==> config.mk <==
export PLATFORM = asap7
export DESIGN_NAME = operand_serializer
export DESIGN_NICKNAME = d
export VERILOG_FILES = /design/src/rtl/operand_serializer.sv
export SDC_FILE = /design/constraint.sdc
export NUM_CORES = 1
export LEC_CHECK = 0
export ABC_CLOCK_PERIOD_IN_PS = 200
export BUFFER_PORTS_ARGS = -buffer_cell BUFx4_ASAP7_75t_R
export CAP_MARGIN = 20
export CORE_AREA = 2.5 2.5 6.9 11.3
export CORNER = BC
export CTS_CLUSTER_SIZE = 8
export DETAILED_ROUTE_END_ITERATION = 10
export DIE_AREA = 0 0 9.4 13.8
export MAX_ROUTING_LAYER = M5
export PLACE_DENSITY_LB_ADDON = 0.2
export SLEW_MARGIN = 20
export SYNTH_ARGS = -nofsm -noshare
export SYNTH_HDL_FRONTEND = slang
export SYNTH_SLANG_ARGS = --single-unit
==> constraint.sdc <==
# times in ps, capacitances in fF
create_clock -name clk -period 200 [get_ports clk]
set_input_delay 20 -clock clk [delete_from_list [all_inputs] [get_ports clk]]
set_output_delay 20 -clock clk [all_outputs]
set_load 10 [all_outputs]
==> src/rtl/operand_serializer.sv <==
// operand_serializer: parallel operand pair to LSB/MSB-first bit-pair stream with framing strobes
module operand_serializer #(
    parameter int WIDTH     = 8,
    parameter bit MSB_FIRST = 1'b0
) (
    input  logic             clk,
    input  logic             rst,
    input  logic             in_valid,
    output logic             in_ready,
    input  logic [WIDTH-1:0] in_a,
    input  logic [WIDTH-1:0] in_b,
    input  logic             abort,
    output logic             a,
    output logic             b,
    output logic             bit_valid,
    output logic             first_bit,
    output logic             last_bit,
    output logic             busy
);
    localparam int CW = $clog2(WIDTH + 1);
    localparam int HI = MSB_FIRST ? WIDTH - 1 : 0;
    localparam logic [CW-1:0] LAST = CW'(WIDTH - 1);
    typedef enum logic {IDLE, SHIFT} state_t;
    state_t state, state_n;
    logic [WIDTH-1:0] sr_a, sr_b, sr_a_n, sr_b_n;
    logic [CW-1:0] cnt, cnt_n;
    logic a_n, b_n, bv_n, fb_n, lb_n, accept;
    assign in_ready = state == IDLE || (state == SHIFT && last_bit && !abort);
    assign busy = state == SHIFT;
    assign accept = in_valid && in_ready;
    always_comb begin
        state_n = state;
        sr_a_n = sr_a;
        sr_b_n = sr_b;
        cnt_n = cnt;
        a_n = a;
        b_n = b;
        bv_n = bit_valid;
        fb_n = first_bit;
        lb_n = last_bit;
        if (accept) begin
            state_n = SHIFT;
            a_n = in_a[HI];
            b_n = in_b[HI];
            sr_a_n = MSB_FIRST ? in_a << 1 : in_a >> 1;
            sr_b_n = MSB_FIRST ? in_b << 1 : in_b >> 1;
            cnt_n = CW'(1);
            bv_n = 1'b1;
            fb_n = 1'b1;
            lb_n = WIDTH == 1;
        end else if (state == SHIFT && (abort || last_bit)) begin
            state_n = IDLE;
            sr_a_n = '0;
            sr_b_n = '0;
            cnt_n = '0;
            a_n = 1'b0;
            b_n = 1'b0;
            bv_n = 1'b0;
            fb_n = 1'b0;
            lb_n = 1'b0;
        end else if (state == SHIFT) begin
            a_n = MSB_FIRST ? sr_a[WIDTH-1] : sr_a[0];
            b_n = MSB_FIRST ? sr_b[WIDTH-1] : sr_b[0];
            sr_a_n = MSB_FIRST ? sr_a << 1 : sr_a >> 1;
            sr_b_n = MSB_FIRST ? sr_b << 1 : sr_b >> 1;
            fb_n = 1'b0;
            lb_n = cnt == LAST;
            cnt_n = cnt + 1'b1;
        end
    end
    always_ff @(posedge clk or posedge rst) begin
        if (rst) begin
            state <= IDLE;
            sr_a <= '0;
            sr_b <= '0;
            cnt <= '0;
            a <= 1'b0;
            b <= 1'b0;
            bit_valid <= 1'b0;
            first_bit <= 1'b0;
            last_bit <= 1'b0;
        end else begin
            state <= state_n;
            sr_a <= sr_a_n;
            sr_b <= sr_b_n;
            cnt <= cnt_n;
            a <= a_n;
            b <= b_n;
            bit_valid <= bv_n;
            first_bit <= fb_n;
            last_bit <= lb_n;
        end
    end
endmodule

==> asap7_excerpts/config.mk <==
# Some lines of asap7/config.mk
# The design's config.mk overrides what is set with ?=.
export DONT_USE_CELLS          = *x1p*_ASAP7* *xp*_ASAP7*
export DONT_USE_CELLS          += SDF* ICG*
export MIN_ROUTING_LAYER       ?= M2
export MIN_CLK_ROUTING_LAYER   ?= M4
export MAX_ROUTING_LAYER       ?= M7
==> asap7_excerpts/tech.lef <==
# Some lines of asap7/lef/asap7_tech_1x_201209.lef
LAYER M2
  TYPE ROUTING ;
  DIRECTION HORIZONTAL ;
  WIDTH 0.018 ;
  PITCH 0.045 0.036 ;
END M2
LAYER M3
  TYPE ROUTING ;
  DIRECTION VERTICAL ;
  PITCH 0.036 ;
  WIDTH 0.018 ;
END M3
LAYER M4
  TYPE ROUTING ;
  DIRECTION HORIZONTAL ;
  PITCH 0.048 ;
  WIDTH 0.024 ;
END M4
LAYER M5
  TYPE ROUTING ;
  DIRECTION VERTICAL ;
  PITCH 0.048 ;
  WIDTH 0.024 ;
END M5
LAYER M6
  TYPE ROUTING ;
  DIRECTION HORIZONTAL ;
  PITCH 0.064 ;
  WIDTH 0.032 ;
END M6
LAYER M7
  TYPE ROUTING ;
  DIRECTION VERTICAL ;
  PITCH 0.064 ;
  WIDTH 0.032 ;
  TYPE ROUTING ;
  DIRECTION VERTICAL ;
END M7
# Some lines of asap7/lef/asap7sc7p5t_28_R_1x_220121a.lef
SITE asap7sc7p5t
  CLASS CORE ;
  SIZE 0.054 BY 0.270 ;
END asap7sc7p5t
==> asap7_excerpts/setRC.tcl <==
# Some lines of asap7/setRC.tcl
# kohm/um and fF/um, for estimates until the routed wires are extracted.
set_layer_rc -layer M2 -resistance 4.62311E-02 -capacitance 1.84542E-01
set_layer_rc -layer M3 -resistance 3.63251E-02 -capacitance 1.53955E-01
set_layer_rc -layer M4 -resistance 2.03083E-02 -capacitance 1.89434E-01
set_layer_rc -layer M5 -resistance 1.93005E-02 -capacitance 1.71593E-01
set_layer_rc -layer M6 -resistance 1.18619E-02 -capacitance 1.76146E-01
set_layer_rc -layer M7 -resistance 1.25311E-02 -capacitance 1.47030E-01
set_wire_rc -signal -resistance 3.23151E-02 -capacitance 1.73323E-01
set_wire_rc -clock -resistance 5.13971E-02 -capacitance 1.44549E-01
==> asap7_excerpts/cells.lib <==
/* Parts of the Liberty data used for synthesis and timing (excerpt, values as in the source).
   Cells: for some kinds of gate, the type with the most instances after synthesis (run 1). It also
   covers part of the worst setup path after synthesis (run 1). Some of that path's arcs have their
   delay table, in full. Of an arc's conditions, only those that set its delay on the path are kept.
   Further tables are examples, with their first few index points only. All files have the units and
   conditions of the first. Other cells, attributes and tables are omitted. */
/* asap7/lib/NLDM/asap7sc7p5t_AO_RVT_FF_nldm_211120.lib.gz */
library (asap7sc7p5t_AO_RVT_FF_nldm_211120) {
  delay_model : table_lookup;
  capacitive_load_unit (1,ff);
  leakage_power_unit : "1pW";
  time_unit : "1ps";
  voltage_unit : "1V";
  nom_temperature : 0;
  nom_voltage : 0.77;
  operating_conditions (PVT_0P77V_0C) {
    process : 1;
    temperature : 0;
    voltage : 0.77;
  }
  lu_table_template (delay_template_7x7_x1) {
    variable_1 : input_net_transition;
    variable_2 : total_output_net_capacitance;
  }
  cell (AO221x2_ASAP7_75t_R) {
    area : 0.16038;
    pin (Y) {
      direction : output;
      function : "(A1 * A2) + (B1 * B2) + (C)";
      timing () {
        related_pin : "A2";
        timing_sense : positive_unate;
        timing_type : combinational;
        when : "(A1 * !B1 * !B2 * !C)";
        cell_rise (delay_template_7x7_x1) {
          index_1 ("5, 10, 20, 40, 80, 160, 320");
          index_2 ("1.44, 2.88, 5.76, 11.52, 23.04, 46.08, 92.16");
          values ( \
            "23.6979, 26.608, 31.3941, 39.7395, 55.3185, 85.8081, 146.543", \
            "24.6655, 27.5634, 32.3491, 40.7236, 56.3038, 86.8024, 147.527", \
            "26.6359, 29.5339, 34.3122, 42.6713, 58.2406, 88.741, 149.466", \
            "30.2291, 33.1518, 37.9438, 46.3093, 61.8811, 92.3766, 153.094", \
            "36.05, 39.053, 43.9541, 52.3405, 67.8951, 98.3638, 159.122", \
            "44.2038, 47.3776, 52.4152, 60.9785, 76.6462, 107.178, 168.116", \
            "55.5627, 58.9998, 64.2749, 73.0729, 88.9275, 119.627, 180.174" \
          );
        }
      }
    }
    pin (A1) {
      direction : input;
      capacitance : 0.523944;
    }
    pin (A2) {
      direction : input;
      capacitance : 0.489429;
    }
    pin (B1) {
      direction : input;
      capacitance : 0.570629;
    }
    pin (B2) {
      direction : input;
      capacitance : 0.537131;
    }
    pin (C) {
      direction : input;
      capacitance : 0.533998;
    }
  }
}
/* asap7/lib/NLDM/asap7sc7p5t_INVBUF_RVT_FF_nldm_220122.lib.gz */
library (asap7sc7p5t_INVBUF_RVT_FF_nldm_211120) {
  cell (INVx1_ASAP7_75t_R) {
    area : 0.04374;
    leakage_power () {
      value : 32.6162;
    }
    pin (Y) {
      direction : output;
      function : "!A";
    }
    pin (A) {
      direction : input;
      capacitance : 0.683716;
    }
  }
}
/* asap7/lib/NLDM/asap7sc7p5t_SIMPLE_RVT_FF_nldm_211120.lib.gz */
library (asap7sc7p5t_SIMPLE_RVT_FF_nldm_250407) {
  cell (OR3x1_ASAP7_75t_R) {
    area : 0.08748;
    cell_leakage_power : 72.8067;
    leakage_power () {
      value : 72.8067;
    }
    pin (Y) {
      direction : output;
      function : "(A) + (B) + (C)";
    }
    pin (A) {
      direction : input;
      capacitance : 0.653695;
    }
    pin (B) {
      direction : input;
      capacitance : 0.613187;
    }
    pin (C) {
      direction : input;
      capacitance : 0.646268;
    }
  }
}
/* asap7/lib/NLDM/asap7sc7p5t_SEQ_RVT_FF_nldm_220123.lib */
library (asap7sc7p5t_SEQ_RVT_FF_nldm_220123) {
  lu_table_template (delay_template_7x7) {
    variable_1 : input_net_transition;
    variable_2 : total_output_net_capacitance;
  }
  power_lut_template (passive_power_template_7x1) {
    variable_1 : input_transition_time;
  }
  cell (DFFASRHQNx1_ASAP7_75t_R) {
    area : 0.37908;
    leakage_power () {
      value : 190.671;
    }
    pin (QN) {
      direction : output;
      function : "IQN";
      timing () {
        related_pin : "CLK";
        timing_sense : non_unate;
        timing_type : rising_edge;
        cell_fall (delay_template_7x7) {
          index_1 ("5, 10, 20, 40, 80, 160, 320");
          index_2 ("0.72, 1.44, 2.88, 5.76, 11.52, 23.04, 46.08");
          values ( \
            "36.5224, 40.4407, 46.7566, 56.3899, 71.9257, 99.6584, 153.253", \
            "38.0546, 41.9779, 48.2945, 57.9249, 73.4601, 101.169, 154.744", \
            "40.8568, 44.7739, 51.0991, 60.73, 76.2625, 103.966, 157.508", \
            "45.0069, 48.9207, 55.2367, 64.8754, 80.4174, 108.155, 161.747", \
            "50.5199, 54.4289, 60.7485, 70.3828, 85.9414, 113.695, 167.257", \
            "57.7569, 61.6462, 67.9493, 77.5765, 93.1119, 120.851, 174.49", \
            "66.8251, 70.6945, 76.9778, 86.5942, 102.135, 129.85, 183.41" \
          );
        }
      }
    }
    pin (CLK) {
      direction : input;
      capacitance : 0.503152;
      internal_power () {
        when : "(!D * !RESETN * !SETN * !QN)";
        rise_power (passive_power_template_7x1) {
          index_1 ("5, 10, 20");
          values ( \
            "0.3345, 0.32966, 0.324972" \
          );
        }
      }
    }
    pin (D) {
      direction : input;
      capacitance : 0.623429;
    }
    pin (RESETN) {
      direction : input;
      capacitance : 0.802909;
    }
    pin (SETN) {
      direction : input;
      capacitance : 1.16446;
    }
    ff (IQN,IQNN) {
      clear : "!SETN";
      clocked_on : "CLK";
      next_state : "!D";
      preset : "!RESETN";
    }
  }
}
* Yosys cells after proc, flatten, opt, wreduce, memory -nomap -nowiden
Cells that the tools add are included.
** Word-level totals
- Word-level logic and storage cells :: 43
- Bits of input ports :: 20
- Register bits :: 25
** Operators by class
- Add/subtract/negate cells :: 1
- Muxes and demuxes :: 23
- Bitwise operators :: 1
- Eq/ne operators :: 1
- Reductions and logical operators :: 9
** Operator list (count)
- 2-to-1 mux 8 bit :: 6
- 2-to-1 mux 1 bit :: 14
- 2-to-1 mux 4 bit :: 3
- adder 4 x 1 -> 4 bit (second input constant) :: 1
- equality test 4 x 3 -> 1 bit (second input constant) :: 1
- logical AND 1 bit :: 4
- nonzero test 3 bit :: 1
- logical OR 1 bit :: 2
- nonzero test 2 bit :: 1
- zero test 1 bit :: 1
- inverter 1 bit :: 1

* Depth between registers and ports, before layout
Gate-level depths: netlist (run 1).
- Word-level depth :: 5
- Gate-level depth with buffers :: 4
- Mapped depth without buffers :: 3

* Worst setup path after synthesis (run 1)
Ideal clock, no wire load.
- Kind :: reg-to-reg
- Start point :: register last_bit
- End point :: register cnt[0]
- Arrival :: 158.9 ps
- Path slack :: 26.2 ps
- Path buffers :: 0
- Library setup time :: 14.9 ps
- Stages on the path, launching flop included :: 4
- Path through :: DFFASRHQNx1 INVx3 AO21x1 AO221x2
** On the way
- Word-level cells in the longest chain between the ends :: 5
- Elaborated cells on any way between the ends :: 9
- Those cells by class :: mux: 2; reduce/logical: 7
** RTL lines
- start: declaration :: RTL line 17 : output logic last_bit,
- start signal: assignment :: RTL line 91 : last_bit <= lb_n;
- logical AND 1 bit (*) (2 in series) :: RTL line 28 : assign in_ready = state == IDLE || (state == SHIFT && last_bit && !abort);
- logical OR 1 bit (*) :: RTL line 28
- named net in_ready :: RTL line 9 : output logic in_ready,
- logical AND 1 bit (*) :: RTL line 30 : assign accept = in_valid && in_ready;
- nonzero test 3 bit (no line) or 2-to-1 mux 4 bit (tied branches)
- end signal: assignment :: RTL line 86 : cnt <= cnt_n;
- end: declaration :: RTL line 26 : logic [CW-1:0] cnt, cnt_n;
Mark *: on every way through the listed nets, which the timed path passes. The rest lies on a longest branch.
A chain may end at the register's enable or synchronous reset.

* Final worst setup path (run 1)
- Start point :: register state (netlist: busy)
- End point :: output in_ready
** On the way
- Word-level cells in the longest chain between the ends :: 3
- Elaborated cells on any way between the ends :: 4
- Those cells by class :: bitwise: 1; reduce/logical: 3
** RTL lines
- start: declaration :: RTL line 24 : state_t state, state_n;
- start signal: assignment :: RTL line 83 : state <= state_n;
- logical AND 1 bit (2 in series) :: RTL line 28
- logical OR 1 bit (*) :: RTL line 28
- end: declaration :: RTL line 9
Every way passes the cells marked *; elsewhere a longest branch is shown, timed or not.

* The excerpt's cells in the synthesized netlist (run 1)
** Instances and area
- DFFASRHQNx1 :: count 23, area of all instances 8.719 µm²
- INVx1 :: count 21, area of all instances 0.919 µm²
- OR3x1 :: count 11, area of all instances 0.962 µm²
- AO221x2 :: count 2, area of all instances 0.321 µm²
- types not in the excerpt (28) :: count 74, area of all instances 9.287 µm²
- total :: count 131, area of all instances 20.208 µm²

* Worst setup path after synthesis (run 1), arc by arc
Ideal clock, no wire load.
** Launch
- Kind :: reg-to-reg
- Launch clock arrival :: 0.0 ps
** Arc by arc
- DFFASRHQNx1 :: pins CLK to QN, edge in and out rise to fall, input slew 0.0 ps, fanout 7, load capacitance 6.78 fF, cell delay 57.6 ps, arrival at the output 57.6 ps
- INVx3 :: pins A to Y, edge in and out fall to rise, input slew 45.1 ps, fanout 5, load capacitance 12.22 fF, cell delay 26.4 ps, arrival at the output 84.0 ps
- AO21x1 :: pins A1 to Y, edge in and out rise to rise, input slew 33.9 ps, fanout 2, load capacitance 10.49 fF, cell delay 42.8 ps, arrival at the output 126.8 ps
- AO221x2 :: pins A2 to Y, edge in and out rise to rise, input slew 64.4 ps, fanout 1, load capacitance 0.62 fF, cell delay 32.1 ps, arrival at the output 158.9 ps
** At the end point
- Arrival :: 158.9 ps
- Required time :: 185.1 ps
- Path slack :: 26.2 ps

==> impl_metrics.ini, run 1 <==
[status]
status = completed

[die]
dieArea_um2 = 130
die_w_um = 9.40
fp.coreArea_um2 = 36.2
initial_core_util_pct = 55.9
die_y_um = 13.8
rows = 31
ioPinCount = 27

[place]
dp_slack_ps = 44.7
globalplace.congestion = 0.562
place_area_um2 = 24.4
dp_hpwl_um = 343
port_buffers = 26

[routing]
first_pass_iters = 2
vias_per_cell = 6.26
route.m4.wl_um = 44
wirelength_m2_um = 134
wirelength_um = 432
wire_per_inst_um = 1.81
dr.first_iter.drc_count = 91
wl_m3_um = 233
drc_errors = 0
ant_nets = 0
dr_total_vias = 1496

[global_routing]
first_global_vias = 1451
grt_overflow = 0
grtUsageTotal_pct = 5.33
grt_pass1_wl_um = 697
grt_max_degree = 26

[sta]
fin_ws_ps = 15.9
hold_viol = 0
rsz0062_at_grt = false
setup_viol = 0
worst_pin_slew_ps = 139
final_max_slew_viol_count = 0
max_freq_mhz = 5430
fin_worst_skew_ps = 3.49
layout_worst_path_cycle_share_pct = 92.0
layout_min_cycle_time_ps = 184
tns_ps = 0
relSlewSlack_pct = 56.5

[setup_path]
cp.arrival_ps = 164
path_class = register to primary output
rrSetupSlack_ps = 39
start_kind = register
endpoint_kind = primary output
crit_required_ps = 180
path_max_fanout = 23

[cells_and_area]
final_cell_area_um2 = 25.0
finalCoreUtilization_pct = 69.0
diodes = 0
final_cell_mix = 26 x BUFx4, 23 x DFFASRHQNx1, 23 x TIEHIx1
area_growth_pct = 23.5
fill_cells = 176
drive_gt1_share_pct = 40.1
final_nets = 198
final_common_cell = BUFx4

[cts]
insertion_delay_ps = 36
cts_root_buf = BUFx2
clockBufferDepth = 2
cts_tree = done
clk_pin_slew_ps = 28
htree_levels = 1
clkSinkCount = 23
numCtsBuffers = 3

[synthesis]
syn-cell-area_um2 = 20.2
synth.distinct_cells = 32
ys_seq_area_share_pct = 43.1
synth-seq-cells = 23
yosysWarnings = 1
synth_cells = 131
syn_avg_cell_area_um2 = 0.154

[hold_path]
min_path_type = input pin to register

[power]
power.static_leakage_nw = 11.1
p_per_area_mw_per_mm2 = 18300
ir_worst_vdd_mv = 6.31

[run]
max-cap-violations = 0
-- through the flow --
| stage | total power, W | hold WS, ps | instances |
|---|---|---|---|
| 2_1_floorplan | 0.000356 | 21.6 | 153 |
| 3_3_place_gp | 0.000377 | 39.6 | 232 |
| 3_5_place_dp | 0.000381 | 39.7 | 232 |
| 4_1_cts | 0.000455 | 5.28 | 238 |
| 5_1_grt | 0.000470 | 3.57 | 239 |
| 6_report | 0.000456 | 5.15 | 239 |
-- cell type report --
| cell class | instances | area (um^2) | share of cell area [%] |
|---|---|---|---|
| inverters | 25 | 1.21 | 4.85 |
| well taps | 62 | 1.81 | 7.24 |
| repair buffers | 31 | 3.06 | 12.3 |
| tie cells | 23 | 1.01 | 4.03 |
| multi-input cells | 71 | 8.86 | 35.5 |
| clock buffers | 4 | 0.292 | 1.17 |
| flip-flops and latches | 23 | 8.72 | 34.9 |
-- per-layer routing --
layer	vias to the layer above	part of all wire, %	global-route usage (%)
M1	550	-	-
M5	0	4.4	1.49
M7	-	0	-
M2	826	31	7.67
M6	0	0	-
M3	100	54	8.98
M4	20	10	1.56
-- Yosys cell counts --
library cell,count,area share (%)
DFFASRHQNx1,23,43
INVx1,21,4.5
OR3x1,11,4.8
OA211x2,10,5.8
AND4x1,9,4.5
OA31x2,9,9.7
AO222x2,4,3.5
AO32x1,4,2.3
BUFx2,4,1.4
AND3x1,3,1.3
AND5x1,3,1.7
AO21x1,2,0.87
AO221x2,2,1.6
BUFx12f,2,2.6
BUFx3,2,0.87
BUFx4f,2,1.2
INVx2,2,0.58
NOR2x1,2,0.87
OA21x2,2,1.0
OR2x2,2,0.87
AND2x2,1,0.43
AND2x4,1,0.72
AOI21x1,1,0.58
AOI22x1,1,0.72
BUFx6f,1,0.72
INVx3,1,0.36
INVx5,1,0.51
NOR2x2,1,0.72
NOR3x1,1,0.79
OR4x1,1,0.51
OR5x1,1,0.58
TIEHIx1,1,0.22
-- final timing paths --
path	startpoint	endpoint	depth (start not counted)
max	busy	in_ready	3
min	in_a[0]	a	2
max reg2reg	busy	cnt[0]	4
min reg2reg	cnt[3]	cnt[3]	1
max in group asynchronous	rst	sr_b[4]	2
min in group asynchronous	rst	sr_b[5]	2
-- flip-flops by register name (all words and copies together), names as in the netlist --
signal,flops
sr_a,7
last_bit,1
b,1
busy,1
first_bit,1
a,1
sr_b,7
cnt,4
-- power breakdown --
group,internal [W],switching (W)
Sequential,0.000172,0.0000163
Combinational,0.0000855,0.000105
Clock,0.0000269,0.0000510
Total,0.000284,0.000172
-- critical path, cell delays in order (launching register included) --
cell,delay [ps]
DFFASRHQNx1,47
BUFx3,30
AO21x1,23
BUFx4,26
-- repair_timing --
item                       CTS  global route
hold endpoints to repair     2             0
gates resized for setup      0             0
hold buffers                 2             0
setup endpoints to repair    0             1
setup buffers                0             1
-- cell families after synthesis --
| family | count (synthesis) | share of synthesized area (%) |
|---|---|---|
| DFF | 23 | 43.1 |
| and+or+nand+nor | 36 | 17.8 |
| other | 1 | 0.216 |
| buffers and inverters | 36 | 12.8 |
| AOI/OAI and AO/OA | 35 | 26.0 |
Power figures use the tool's default switching activity.
==> run 2: changes to the inputs <==
--- a/config.mk
+++ b/config.mk
@@ -13,8 +13,8 @@
 export CTS_CLUSTER_SIZE = 8
 export DETAILED_ROUTE_END_ITERATION = 10
 export DIE_AREA = 0 0 9.4 13.8
-export MAX_ROUTING_LAYER = M5
 export PLACE_DENSITY_LB_ADDON = 0.2
+export RECOVER_POWER = 25
 export SLEW_MARGIN = 20
 export SYNTH_ARGS = -nofsm -noshare
 export SYNTH_HDL_FRONTEND = slang
==> run 2 against run 1 <==
  * Sequential share of layout area unchanged
  * First-iteration DRC count decreased by 51%
  * Via count decreased by 1.2%
  * Fmax increased by 0.17%
  * Critical path depth unchanged
  * Sequential cell count unchanged
  * Combinational power about the same
  * Hold slack got worse by 0.80 ps
  * Non-clock buffer count unchanged
  * Clock power about the same
  * Critical path type unchanged
  * Critical endpoint unchanged
  * Largest cell class unchanged
  * Largest power group unchanged
==> impl_metrics.ini, run 2 (synthesis results as in run 1) <==
[cts]
htree_levels = 1
insertion_delay_ps = 35
cts_root_buf = BUFx2
clk_pin_slew_ps = 28
clkSinkCount = 23
cts_tree = done
clockBufferDepth = 2
numCtsBuffers = 3

[sta]
setup_viol = 0
rsz0062_at_grt = false
final_max_slew_viol_count = 0
fin_worst_skew_ps = 3.13
tns_ps = 0
layout_min_cycle_time_ps = 184
hold_viol = 0
layout_worst_path_cycle_share_pct = 91.9
hold_ws_ps = 4.34
relSlewSlack_pct = 57.6
worst_pin_slew_ps = 136
fin_ws_ps = 16.2
max_freq_mhz = 5440

[global_routing]
grt_overflow = 0
grt_max_degree = 26
grtUsageTotal_pct = 4.10
first_global_vias = 1458
grt_pass1_wl_um = 699

[place]
port_buffers = 26
place_area_um2 = 24.4
dp_slack_ps = 45.0
dp.cells = 232
globalplace.congestion = 0.550
dp_hpwl_um = 343

[routing]
ant_nets = 0
route.m4.wl_um = 42
wire_per_inst_um = 1.81
drc_errors = 0
dr.first_iter.drc_count = 45
wirelength_um = 432
wl_m3_um = 230
first_pass_iters = 2
vias_per_cell = 6.18
dr_total_vias = 1478
wirelength_m2_um = 132

[cells_and_area]
final_common_cell = BUFx4
largestRegisters = sr_a x7, sr_b x7, cnt x4
multiInputGateArea_um2 = 8.86
final_nets = 198
area_growth_pct = 23.5
final_cell_area_um2 = 25.0
diodes = 0
fin_cells = 239
final_cell_mix = 26 x BUFx4, 23 x DFFASRHQNx1, 23 x TIEHIx1
drive_gt1_share_pct = 40.1
regArea_um2 = 8.72
fill_cells = 198

[setup_path]
slowest_stage = DFFASRHQNx1
endpoint_kind = primary output
path_max_fanout = 23
start_kind = register
cpPeakStageDelay_ps = 47
cp_cell_sequence = BUFx3, AO21x1, BUFx4
path_class = register to primary output
reg2reg_depth = 4
crit_required_ps = 180
cp.arrival_ps = 164

[die]
rows = 31
fp.coreArea_um2 = 36.2
initial_core_util_pct = 55.9
die_w_um = 9.40
dieArea_um2 = 130
die_y_um = 13.8
ioPinCount = 27

[hold_path]
hold_depth = 2
min_path_type = input pin to register

[power]
power.static_leakage_nw = 11.1
p_per_area_mw_per_mm2 = 18300
ir_worst_vdd_mv = 5.56

[status]
status = completed

[run]
max-cap-violations = 0
## run 2: cell counts in the layout (fill, tap and decap cells not counted)
No cell type changed its count.
## run 2: final cells by class
type                            count  share of cell area (%)
Inverter                           25                    4.85
Clock buffer                        4                    1.17
Timing Repair Buffer               31                    12.3
Multi-Input combinational cell     71                    35.5
Tap cell                           62                    7.24
Tie cell                           23                    4.03
Sequential cell                    23                    34.9
## run 2: final timing paths
path	startpoint	endpoint	slack (ps)
worst max-delay path	busy	in_ready	16
worst min-delay path	in_a[0]	a	4
worst max register to register	busy	cnt[0]	38
worst min register to register	cnt[3]	cnt[3]	42
max in group asynchronous	rst	cnt[1]	159
min in group asynchronous	rst	sr_b[5]	19
## run 2: critical path: cells and delay by family (launching register included)
kind                   cells  cell delay (ps)
DFF                        1               47
buffers and inverters      2               56
AOI/OAI and AO/OA          1               23
## run 2: layer usage
metal / vias to the layer above / share of wire [%] / track usage, %
M7: - / 0 / 0
M5: 0 / 6.3 / 2.04
M2: 802 / 31 / 7.25
M3: 102 / 53 / 8.91
M1: 550 / - / -
M6: 0 / 0 / 0
M4: 24 / 9.7 / 1.60
## run 2: repair_timing
action	CTS	global route
setup buffers	0	1
endpoints found under the hold margin	2	0
gates resized for setup	0	0
hold buffers	2	0
endpoints found under the setup margin	0	1
## run 2: metrics by stage
stage / utilization, % / power (W)
global route: 69.0 / 0.000471
detailed placement: 67.6 / 0.000380
floorplan: - / 0.000356
finish: 69.0 / 0.000457
global placement: 67.6 / 0.000377
CTS: 68.8 / 0.000456
## run 2: report_power, final
part / switching (W) / internal [W] / leakage (nW)
registers: 0.0000164 / 0.000172 / 2.56
logic: 0.000105 / 0.0000855 / 8.32
clock network: 0.0000510 / 0.0000269 / 0.174
==> run 3: changes to the inputs <==
--- a/config.mk
+++ b/config.mk
@@ -13,7 +13,7 @@
 export CTS_CLUSTER_SIZE = 8
 export DETAILED_ROUTE_END_ITERATION = 10
 export DIE_AREA = 0 0 9.4 13.8
-export PLACE_DENSITY_LB_ADDON = 0.2
+export PLACE_DENSITY = 0.8
 export RECOVER_POWER = 25
 export SLEW_MARGIN = 20
 export SYNTH_ARGS = -nofsm -noshare
==> run 3 against run 2 <==
  * Clock power increased by 39%
  * Final area increased by 0.99%
  * Critical path depth unchanged
  * Sequential share of layout area decreased by 0.34 points
  * Power up 6.6%
  * Sequential cell count did not move
  * Fmax barely moved
  * Largest cell class unchanged
  * Worst setup slack improved by 0.098 ps
  * Register-to-register slack is essentially flat
==> impl_metrics.ini, run 3 (synthesis results as in run 1) <==
[setup_path]
critPathBufInv = 2
endpoint_kind = primary output
cpPeakStageDelay_ps = 47
slowest_stage = DFFASRHQNx1
cp_cell_sequence = BUFx3, AO21x1, BUFx4
path_max_fanout = 23
crit_required_ps = 180
start_kind = register
path_class = register to primary output
cp.arrival_ps = 164
cpLargestDelayFamily = buffers and inverters

[run]
max-cap-violations = 0

[cells_and_area]
final_common_cell = BUFx4
final_nets = 199
diodes = 0
area_growth_pct = 24.7
drive_gt1_share_pct = 40.4
largestRegisters = sr_a x7, sr_b x7, cnt x4
final_cell_area_um2 = 25.2
final_cell_mix = 26 x BUFx4, 23 x DFFASRHQNx1, 23 x TIEHIx1
fill_cells = 186

[routing]
ant_nets = 0
first_pass_iters = 2
wirelength_um = 433
dr.first_iter.drc_count = 33
wire_per_inst_um = 1.80
drc_errors = 0
vias_per_cell = 6.10
dr_total_vias = 1465

[power]
p_seq_share_pct = 38.8
ir_worst_vdd_mv = 7.51
p_per_area_mw_per_mm2 = 19300
clkPwrFrac_pct = 22.1
p_sw_share_pct = 36.0
comb_power_share_pct = 39.1
p_int_w = 0.000312
total_power_w = 0.000487
power.static_leakage_nw = 11.4
switchingPower_w = 0.000175

[die]
ioPinCount = 27
initial_core_util_pct = 55.9
dieArea_um2 = 130
die_w_um = 9.40
die_y_um = 13.8
rows = 31
fp.coreArea_um2 = 36.2

[sta]
worst_pin_slew_ps = 141
final_max_slew_viol_count = 0
rsz0062_at_grt = false
hold_ws_ps = 3.67
layout_min_cycle_time_ps = 184
fin_worst_skew_ps = 3.41
setup_viol = 0
hold_viol = 0
max_freq_mhz = 5440
tns_ps = 0
fin_ws_ps = 16.3
relSlewSlack_pct = 56.0
layout_worst_path_cycle_share_pct = 91.8

[status]
status = completed

[global_routing]
grt_max_degree = 26
grtUsageTotal_pct = 4.05
grt_pass1_wl_um = 682
first_global_vias = 1448
grt_overflow = 0

[cts]
clkSinkCount = 23
cts_resized = 0
htree_levels = 1
clockBufferDepth = 2
clk_pin_slew_ps = 30
numCtsBuffers = 3
cts_root_buf = BUFx2
cts_tree = done
insertion_delay_ps = 36

[hold_path]
min_path_type = input pin to register

[place]
dp_slack_ps = 41.2
globalplace.congestion = 0.548
place_area_um2 = 24.4
dp_hpwl_um = 344
port_buffers = 26
[run 3: area by class of cell]
| type | count | area (um^2) | share of cell area (%) |
|---|---|---|---|
| multi-input combinational | 71 | 8.86 | 35.2 |
| sequential | 23 | 8.72 | 34.6 |
| timing repair buffer | 32 | 3.15 | 12.5 |
| tap | 62 | 1.81 | 7.17 |
| inverter | 25 | 1.21 | 4.80 |
| tie | 23 | 1.01 | 3.99 |
| clock buffer | 4 | 0.452 | 1.79 |
[run 3: power groups by stage]
stage / logic [W] / registers, W / clock network (W)
floorplan: 0.000164 / 0.000193 / 0
global route: 0.000198 / 0.000190 / 0.000114
CTS: 0.000188 / 0.000190 / 0.000109
detailed placement: 0.000187 / 0.000194 / 0
finish: 0.000190 / 0.000189 / 0.000108
global placement: 0.000184 / 0.000193 / 0
[run 3: stage by stage]
| stage | cells | utilization (%) |
|---|---|---|
| finish | 240 | 69.7 |
| global route | 240 | 69.7 |
| CTS | 239 | 69.5 |
| detailed placement | 232 | 67.6 |
| global placement | 232 | 67.6 |
| floorplan | 153 | - |
[run 3: worst paths after layout]
path	start	to	slack, ps	cells past startpoint
min in group asynchronous	rst	cnt[0]	18	2
max in group asynchronous	rst	last_bit	155	2
worst min-delay path	in_a[0]	a	4	2
worst max-delay path	busy	in_ready	16	3
worst max register to register	busy	cnt[1]	39	4
worst min register to register	cnt[3]	cnt[3]	43	1
[run 3: layer usage]
layer / track usage, % / vias up / wire [um]
M4: 1.47 / 28 / 33
M6: 0 / 0 / 0
M1: - / 552 / -
M2: 6.53 / 811 / 120
M5: 2.38 / 0 / 37
M7: 0 / - / 0
M3: 9.14 / 74 / 241
[run 3: what timing repair did]
action,CTS,global route
endpoints found under the hold margin,2,0
setup endpoints to repair,1,1
setup buffers,1,1
hold buffers,2,0
